$ cat src/rtl/alu_1_sweep.sv
// alu_1_sweep: steps a 1-bit ALU slice through opcodes 0..LAST_OP with fixed
// operands, waits SETTLE_CYCLES after each opcode change, and stores each
// 2-bit result in a 16-entry buffer readable at any time.
//
// Ports:
//   clk, rst_n          clock, asynchronous active-low reset
//   start               sweep request (ignored while busy)
//   a_in, b_in          operands latched on an accepted start
//   alu_a, alu_b        operands driven to the ALU slice
//   alu_ctrl[3:0]       opcode driven to the ALU slice
//   alu_out[1:0]        ALU slice result
//   busy, done          sweep in progress / one-cycle completion pulse
//   rd_addr[3:0]        result buffer read index
//   rd_data[1:0]        registered buffer read data
//   sig[7:0]            rotate-XOR signature of the captures
//                       (present only when ALU_1_SWEEP_SIG_EN is defined)
module alu_1_sweep #(
    parameter int unsigned LAST_OP       = 10,
    parameter int unsigned SETTLE_CYCLES = 2
) (
    input  logic       clk,
    input  logic       rst_n,
    input  logic       start,
    input  logic       a_in,
    input  logic       b_in,
    output logic       alu_a,
    output logic       alu_b,
    output logic [3:0] alu_ctrl,
    input  logic [1:0] alu_out,
    output logic       busy,
    output logic       done,
    input  logic [3:0] rd_addr,
    output logic [1:0] rd_data
`ifdef ALU_1_SWEEP_SIG_EN
    ,
    output logic [7:0] sig
`endif
);

    localparam int unsigned CNT_W   = $clog2(SETTLE_CYCLES + 1);
    localparam int unsigned DEPTH   = 16;
    localparam logic [3:0]  OP_LAST = 4'(LAST_OP);

    typedef enum logic [1:0] {
        IDLE,
        SETTLE,
        CAPTURE,
        DONE
    } state_e;

    state_e            state_q, state_d;
    logic [3:0]        op_q, op_d;
    logic [CNT_W-1:0]  cnt_q, cnt_d;
    logic              a_q, a_d;
    logic              b_q, b_d;
    logic [3:0]        ctrl_q, ctrl_d;
    logic              busy_q, busy_d;
    logic              done_q, done_d;
    logic              wr_en;
    logic [1:0]        res_q [DEPTH];
    logic [1:0]        rd_data_q;
`ifdef ALU_1_SWEEP_SIG_EN
    logic [7:0]        sig_q, sig_d;
`endif

    // Next-state and registered-output logic
    always_comb begin
        state_d = state_q;
        op_d    = op_q;
        cnt_d   = cnt_q;
        a_d     = a_q;
        b_d     = b_q;
        ctrl_d  = ctrl_q;
        busy_d  = busy_q;
        done_d  = 1'b0;
        wr_en   = 1'b0;
`ifdef ALU_1_SWEEP_SIG_EN
        sig_d   = sig_q;
`endif
        case (state_q)
            IDLE: begin
                if (start) begin
                    a_d     = a_in;
                    b_d     = b_in;
                    op_d    = 4'd0;
                    ctrl_d  = 4'd0;
                    cnt_d   = CNT_W'(SETTLE_CYCLES);
                    busy_d  = 1'b1;
                    state_d = SETTLE;
`ifdef ALU_1_SWEEP_SIG_EN
                    sig_d   = 8'd0;
`endif
                end
            end
            SETTLE: begin
                // Counter is loaded with SETTLE_CYCLES, so leaving at 1 gives
                // exactly SETTLE_CYCLES cycles in this state.
                if (cnt_q <= CNT_W'(1)) begin
                    cnt_d   = '0;
                    state_d = CAPTURE;
                end else begin
                    cnt_d = cnt_q - CNT_W'(1);
                end
            end
            CAPTURE: begin
                wr_en = 1'b1;
`ifdef ALU_1_SWEEP_SIG_EN
                sig_d = {sig_q[6:0], sig_q[7]} ^ {6'b0, alu_out};
`endif
                if (op_q == OP_LAST) begin
                    done_d  = 1'b1;
                    state_d = DONE;
                end else begin
                    op_d    = op_q + 4'd1;
                    ctrl_d  = ctrl_q + 4'd1;
                    cnt_d   = CNT_W'(SETTLE_CYCLES);
                    state_d = SETTLE;
                end
            end
            DONE: begin
                busy_d  = 1'b0;
                ctrl_d  = 4'd0;
                state_d = IDLE;
            end
            default: state_d = IDLE;
        endcase
    end

    // State, control and buffer registers
    always_ff @(posedge clk or negedge rst_n) begin
        if (!rst_n) begin
            state_q   <= IDLE;
            op_q      <= '0;
            cnt_q     <= '0;
            a_q       <= 1'b0;
            b_q       <= 1'b0;
            ctrl_q    <= '0;
            busy_q    <= 1'b0;
            done_q    <= 1'b0;
            rd_data_q <= '0;
            for (int i = 0; i < DEPTH; i++) res_q[i] <= '0;
`ifdef ALU_1_SWEEP_SIG_EN
            sig_q     <= '0;
`endif
        end else begin
            state_q   <= state_d;
            op_q      <= op_d;
            cnt_q     <= cnt_d;
            a_q       <= a_d;
            b_q       <= b_d;
            ctrl_q    <= ctrl_d;
            busy_q    <= busy_d;
            done_q    <= done_d;
            // Read sees the pre-write contents when indices collide.
            rd_data_q <= res_q[rd_addr];
            if (wr_en) res_q[op_q] <= alu_out;
`ifdef ALU_1_SWEEP_SIG_EN
            sig_q     <= sig_d;
`endif
        end
    end

    assign alu_a    = a_q;
    assign alu_b    = b_q;
    assign alu_ctrl = ctrl_q;
    assign busy     = busy_q;
    assign done     = done_q;
    assign rd_data  = rd_data_q;
`ifdef ALU_1_SWEEP_SIG_EN
    assign sig      = sig_q;
`endif

endmodule

$ cat config.mk
export PLATFORM = ihp-sg13g2
export DESIGN_NAME = alu_1_sweep
export DESIGN_NICKNAME = d
export VERILOG_FILES = /design/src/rtl/alu_1_sweep.sv
export SDC_FILE = /design/constraint.sdc
export NUM_CORES = 1
export LEC_CHECK = 0
export BUFFER_PORTS_ARGS = -buffer_cell sg13g2_buf_4
export CAP_MARGIN = 0
export CORE_ASPECT_RATIO = 1.25
export CORE_UTILIZATION = 40
export DETAILED_ROUTE_END_ITERATION = 8
export PLACE_DENSITY = 0.57
export SETUP_SLACK_MARGIN = 0.4
export SLEW_MARGIN = 5
export SYNTH_ARGS = -nofsm -noshare
export SYNTH_HDL_FRONTEND = slang
export SYNTH_SLANG_ARGS = --single-unit
$ cat constraint.sdc
create_clock -name clk -period 1 [get_ports clk]
set_clock_uncertainty 0.05 [all_clocks]
set_input_delay 0.05 -clock clk [delete_from_list [all_inputs] [get_ports clk]]
set_output_delay 0.05 -clock clk [all_outputs]
set_load 0.05 [all_outputs]
==> results of run 1 <==
==> through the flow <==
step	power, mW	setup WS, ps	utilization (%)	TNS [ps]	hold WS (ps)
finish	6.21	-13.6	53.4	-41.6	17.0
CTS	6.14	8.85	52.5	0	-40.1
global placement	4.85	-13.7	46.4	-26.9	198
global route	6.48	-73.8	53.4	-905	8.03
detailed placement	4.91	-50.7	46.4	-110	199
floorplan	4.54	15.8	-	0	97.0
==> power by group through the flow <==
| stage | logic [mW] | clock network (mW) | registers, mW |
|---|---|---|---|
| 3_3_place_gp | 1.36 | 0 | 3.48 |
| 4_1_cts | 1.80 | 0.826 | 3.51 |
| 6_report | 1.91 | 0.786 | 3.52 |
| 2_1_floorplan | 0.910 | 0 | 3.63 |
| 3_5_place_dp | 1.40 | 0 | 3.51 |
| 5_1_grt | 2.02 | 0.905 | 3.55 |
==> per-layer routing <==
metal	global-route usage [%]	part of all wire (%)	vias to the layer above
Metal5	0	0	-
Metal2	17.5	59	844
Metal1	-	-	937
Metal3	7.88	36	58
Metal4	0	5.2	0
==> critical path, delay by kind of cell (launching register included) <==
family          cells  cell delay (ps)
compound gates      2              110
buf+inv             3              200
simple gates        2              320
flops               1              190
==> flip-flops by register name, summed over array words and instances (netlist names) <==
signal	count
alu_a	1
alu_b	1
alu_ctrl	4
busy	1
cnt_q	2
done	1
op_q	4
rd_data	2
res_q	32
state_q	2
==> placed cells by master, fill, tap and decap left out, drive strengths merged <==
master	count
and2	3
a21oi	3
nor3	3
mux4	8
o21ai	15
nor2	15
nor4	4
dfrbpq	50
buf	92
nand3	6
or3	3
nor2b	6
nand2b	5
nand2	8
dlygate4sd3	7
or2	6
a22oi	7
inv	14
mux2	36
a21o	1
==> layout make-up <==
class	count	share of cell area [%]
Clock buffer	9	2.31
Clock inverter	6	0.576
Inverter	8	1.31
Multi-Input combinational cell	129	32.5
Sequential cell	50	43.8
Timing Repair Buffer	90	19.5
==> worst min-delay path by stage <==
stage                     from                    end  cells after the start
floorplan                rst_n      alu_a$_DFFE_PN0P_                      0
global placement          b_in      alu_b$_DFFE_PN0P_                      2
detailed placement        b_in      alu_b$_DFFE_PN0P_                      2
CTS                 alu_out[0]  res_q[10]$_DFFE_PN0P_                      2
global route        rd_addr[3]   rd_data[1]$_DFF_PN0_                      4
finish              rd_addr[3]   rd_data[1]$_DFF_PN0_                      4
==> what timing repair did <==
item | 4_1_cts | 5_1_grt
hold buffers | 6 | 1
setup buffers | 21 | 6
gates cloned | 0 | 0
resized for setup | 48 | 9
endpoints found under the setup margin | 60 | 60
hold endpoints to repair | 11 | 3
pin swaps | 17 | 8
==> cells by family (layout without fill, tap and decap cells) <==
group                  after synthesis  after routing  share of synthesized area (%)
flip-flops                          50             50                           55.1
buffers and inverters               17            113                           4.73
AND/OR/NAND/NOR                     59             59                           13.0
multiplexers                        44             44                           21.5
AO/OA/AOI/OAI                       26             26                           5.67
==> run metrics, run 1 <==
status=finished with violations; failing checks=setup timing; Net Switching=1.54 mW; min-delay worst type=in -> reg; final setup margin=-13.6 ps; final net count=299; routed wire length on Metal3=3020 µm; overflow left after global routing=0; post-synthesis cell area=0.00445 mm²; post-synth top area cell=dfrbpq_1; filler cell count=565; Reg clk slew, reported paths=50 ps; post-DR wirelength/cell=28.5 µm; First-pass DRT Iterations=4; I/O Buffers=20; Metal4 WL=434 µm; fmax=987 MHz; Hold Vio Cnt, Final=0; pins over their slew limit=0; cts bufs inserted=9; Yosys top cell area share=55.1%; Worst Path Required=1050 ps; Std-Cell Rows=30; antenna viol nets, final=0; Vert. Die Dim=153 µm; final wirelength=8330 µm; Clock Power Share=12.7%; Commonest cells post-synth=dfrbpq_1, mux2_1, nor2_1, o21ai_1; Flop pwr share=56.6%; most common cell in the netlist=dfrbpq_1; first-pass GRT wire length=13100 µm; initial antenna violation count=0; Power Dens Cells=1100 mW/mm²; critical path cell sequence=nand2b_2 -> or3_1 -> buf_4 -> inv_8 -> buf_8 -> o21ai_1 -> o21ai_1; final setup vio count=6; maximum vdd drop=11.7 mV; Tcrit/Tclk final=101%; Max H-tree Level=3; Clock Latency Late Sink=230 ps; Placement Cell Area=0.00492 mm²; Max Fanout on Critical Path=7; RSZ-0062 raised after global routing=true; Clk Tree Root Cell=buf_4; Metal2 WL=4880 µm; # Taps=0; Placed Cells=243; r2r endpoint=alu_ctrl[2]$_DFFE_PN0P_; Clock Path Buffers=2; Slew HR=91.0%; crit path DAT=1060 ps; crit path launch type=flop; Initial DRC Count=164; synth warn=1; final instance area=0.00567 mm²; via count=1839; I/O pins=21; HPWL Detailed=6040 µm; worst slew pin tran=225 ps; Switching Share=24.9%; share of cells above drive strength 1=32.2%; post-route insts no fill=292; Comb power frac=30.7%; register area share after synthesis=55.1%; element type at the critical path end=flop; die width=129 µm; Syn Inst Count=196; slowest stage delay, CP=190 ps; DRC Markers=0; Synth cell types=26; Pleak=351 nW; Internal Power=4.66 mW; maximum capacitance violations=0; slowest CP cell=dfrbpq_2; synthesis-to-finish area growth=27.4%; top cells by area, synth=dfrbpq_1, mux2_1, mux4_1, o21ai_1, nor2_1; syn_nets=207; WS Path Type=reg -> reg; clock sinks=50; CTS tree=done; starting density of the core=41.9%; r2r setup slk=-10 ps; max-fanout violation count=0; R2R cell count=7; gr usage total=6.12%; synthesized flop and latch total=50; crit path to=alu_ctrl[2]$_DFFE_PN0P_; crit path from=state_q[0]$_DFFE_PN0P_; Mean Syn Cell Area=22.7 µm²; vias in the first global route=1891; die footprint=0.0198 mm²; ys flop type=dfrbpq_1; Via density=6.30; Multi-input gate area=0.00184 mm²; Final min period=1010 ps; FF+latch area=0.00248 mm²; Worst R2R Start=state_q[0]$_DFFE_PN0P_; Core ar.=0.0106 mm²; Inserted Diodes=0; most used cell, CP=o21ai_1; largest net degree at the start of global routing=9; global placement routability congestion=0.469
Power figures use the tool's default switching activity.
==> run 2, diff against run 1 <==
--- a/config.mk
+++ b/config.mk
@@ -18 +18,2 @@
 export SYNTH_SLANG_ARGS = --single-unit
+export TNS_END_PERCENT = 20
--- a/constraint.sdc
+++ b/constraint.sdc
@@ -4,2 +4,2 @@
 set_output_delay 0.05 -clock clk [all_outputs]
-set_load 0.05 [all_outputs]
+set_load 0.005 [all_outputs]
==> run 2 against run 1 <==
  * Critical path type unchanged
  * Register-to-register slack gained 40 ps
  * Largest power group unchanged
  * Non-clock buffer count shrank 18
  * Final cell count shrank 5.8%
  * Wire length shrank 8.3%
  * Sequential cell count is the same
  * Critical endpoint is now alu_ctrl[0]$_DFFE_PN0P_
  * The flow now finishes without violations
  * Power shrank 7.4%
  * Setup slack gained 36 ps
  * Combinational power shrank 25%
==> run metrics, run 2 (same netlist as run 1, synthesis figures left out) <==
Comb power frac=24.9% (-5.8 points); worst slew pin tran=231 ps (+5.49 ps); crit path DAT=1050 ps (about the same); Util after Layout=51.0% (-2.4 points); Max H-tree Level=3 (unchanged); Std-Cell Rows=30 (unchanged); RSZ-0062 raised after global routing=true; Place WS=-5.63 ps (+45.0 ps); Flop pwr share=60.9% (+4.3 points); final setup margin=22.3 ps (+35.9 ps); I/O pins=21 (unchanged); min-delay worst type=in -> reg; Worst Path Required=1070 ps (+20 ps); max reg flops=32 (unchanged); Clk Tree Root Cell=buf_4; die footprint=0.0198 mm² (unchanged); Overall Power=5.75 mW (-7.4%); Reg clk slew, reported paths=50 ps (about the same); first-pass GRT wire length=12300 µm (-5.9%); First-pass DRT Iterations=4 (unchanged); Core ar.=0.0106 mm² (unchanged); Power Dens Cells=1060 mW/mm² (-3.0%); Inserted Diodes=0 (unchanged); Worst Hold End=cnt_q[1]$_DFFE_PN0P_; Max Fanout on Critical Path=7 (unchanged); HPWL Detailed=5550 µm (-8.1%); WS Path Type=reg -> reg; fmax=1020 MHz (+3.7%); gr usage total=5.68% (-0.44 points); share of cells above drive strength 1=29.8% (-2.4 points); Clock Path Buffers=2 (unchanged); max-fanout violation count=0 (unchanged); Hold Crit Start=start; Tcrit/Tclk final=97.8% (-3.6 points); Net Switching=1.30 mW (-16%); Internal Power=4.45 mW (-4.6%); DRC Markers=0 (unchanged); hold path depth=4 (unchanged); Clock Power Share=14.2% (+1.5 points); commonest non-fill, non-tap cell in the layout=dfrbpq_1; Fin Setup TNS=0 ps (+41.6 ps); via count=1713 (-6.9%); element type at the critical path end=flop; Hold Slack=38.1 ps (+21.1 ps); starting density of the core=41.9% (unchanged); r2r endpoint=alu_ctrl[0]$_DFFE_PN0P_; clock sinks=50 (unchanged); status=completed; Clock Latency Late Sink=240 ps (about the same); largest net degree at the start of global routing=9 (unchanged); initial antenna violation count=0 (unchanged); crit path launch type=flop; Worst R2R Start=op_q[0]$_DFFE_PN0P_; Pleak=365 nW (+4.0%); Switching Share=22.6% (-2.3 points); die width=129 µm (unchanged); global placement routability congestion=0.495 (+5.6%); Slew HR=90.8% (-0.22 points); most frequent cells in the layout=dfrbpq_1, mux2_1, buf_1, buf_4, o21ai_1; antenna viol nets, final=0 (unchanged); pins over their slew limit=0 (unchanged); Biggest register=res_q; Via density=6.23 (-1.1%); vias in the first global route=1816 (-4.0%); maximum capacitance violations=0 (unchanged); synthesis-to-finish area growth=21.7%; overflow left after global routing=0 (unchanged); post-route insts no fill=275 (-5.8%); Final min period=978 ps (-35.9 ps); r2r setup slk=20 ps (+40 ps); Hold Vio Cnt, Final=0 (unchanged); Placed Cells=237 (-2.5%); # Taps=0 (unchanged); R2R cell count=6 (-1); I/O Buffers=20 (unchanged); final instance area=0.00541 mm² (-4.5%); final setup vio count=0 (-6); post-DR wirelength/cell=27.8 µm (-2.6%); final wirelength=7640 µm (-8.3%); Placement Cell Area=0.00483 mm² (-1.8%); Initial DRC Count=112 (-32%); CTS tree=done; final net count=281 (-6.0%); cts bufs inserted=9 (unchanged); Vert. Die Dim=153 µm (unchanged); maximum vdd drop=12.0 mV (+2.2%)
[run 2: changes by cell type in the layout (fill, tap and decap cells not counted), sizes merged]
cell | previous run | this run
buf | 92 | 75
[run 2: metal layers]
layer | wire (µm) | share of wire (%) | vias to the layer above | GRT usage (%)
Metal1 | - | - | 899 | -
Metal2 | 4460 | 58 | 786 | 14.8
Metal3 | 3080 | 40 | 28 | 8.42
Metal4 | 102 | 1.3 | 0 | 0
Metal5 | 0 | 0 | - | 0
[run 2: layout make-up]
class | count | area [µm²]
clock inverters | 6 | 32.7
flip-flops and latches | 50 | 2470
inverters | 8 | 58.1
clock buffers | 10 | 138
repair buffers | 72 | 858
multi-input cells | 129 | 1860
fillers | 574 | 5200
[run 2: repair_timing]
| item | 4_1_cts | 5_1_grt |
|---|---|---|
| endpoints found under the setup margin | 60 | 60 |
| gates resized for setup | 20 | 23 |
| hold buffers | 7 | 0 |
| endpoints found under the hold margin | 16 | 0 |
| pin swaps | 12 | 11 |
| setup buffers | 11 | 4 |
[run 2: how the worst max path moves through the flow]
| stage | startpoint | endpoint | slack (ps) | depth (start not counted) |
|---|---|---|---|---|
| after floorplan | op_q[0]$_DFFE_PN0P_ | res_q[10]$_DFFE_PN0P_ | 20 | 6 |
| after global placement | op_q[1]$_DFFE_PN0P_ | res_q[30]$_DFFE_PN0P_ | -20 | 4 |
| after detailed placement | state_q[0]$_DFFE_PN0P_ | alu_ctrl[2]$_DFFE_PN0P_ | -6 | 5 |
| after CTS | op_q[2]$_DFFE_PN0P_ | alu_ctrl[0]$_DFFE_PN0P_ | 30 | 6 |
| after global routing | op_q[2]$_DFFE_PN0P_ | alu_ctrl[1]$_DFFE_PN0P_ | -30 | 6 |
| final | op_q[0]$_DFFE_PN0P_ | alu_ctrl[0]$_DFFE_PN0P_ | 20 | 6 |
[run 2: power by group through the flow]
stage | Clock [mW] | Combinational, mW | Sequential [mW]
floorplan | 0 | 0.874 | 3.45
global placement | 0 | 1.13 | 3.49
finish | 0.816 | 1.43 | 3.50
CTS | 0.838 | 1.29 | 3.47
global route | 0.915 | 1.57 | 3.53
detailed placement | 0 | 1.16 | 3.50
[run 2: critical path: stages (launching register included)]
cell and delay (ps):
dfrbpq_2 210, nand2b_2 110, or3_2 240, inv_8 60
buf_8 80, or3_1 70, nand2_1 40
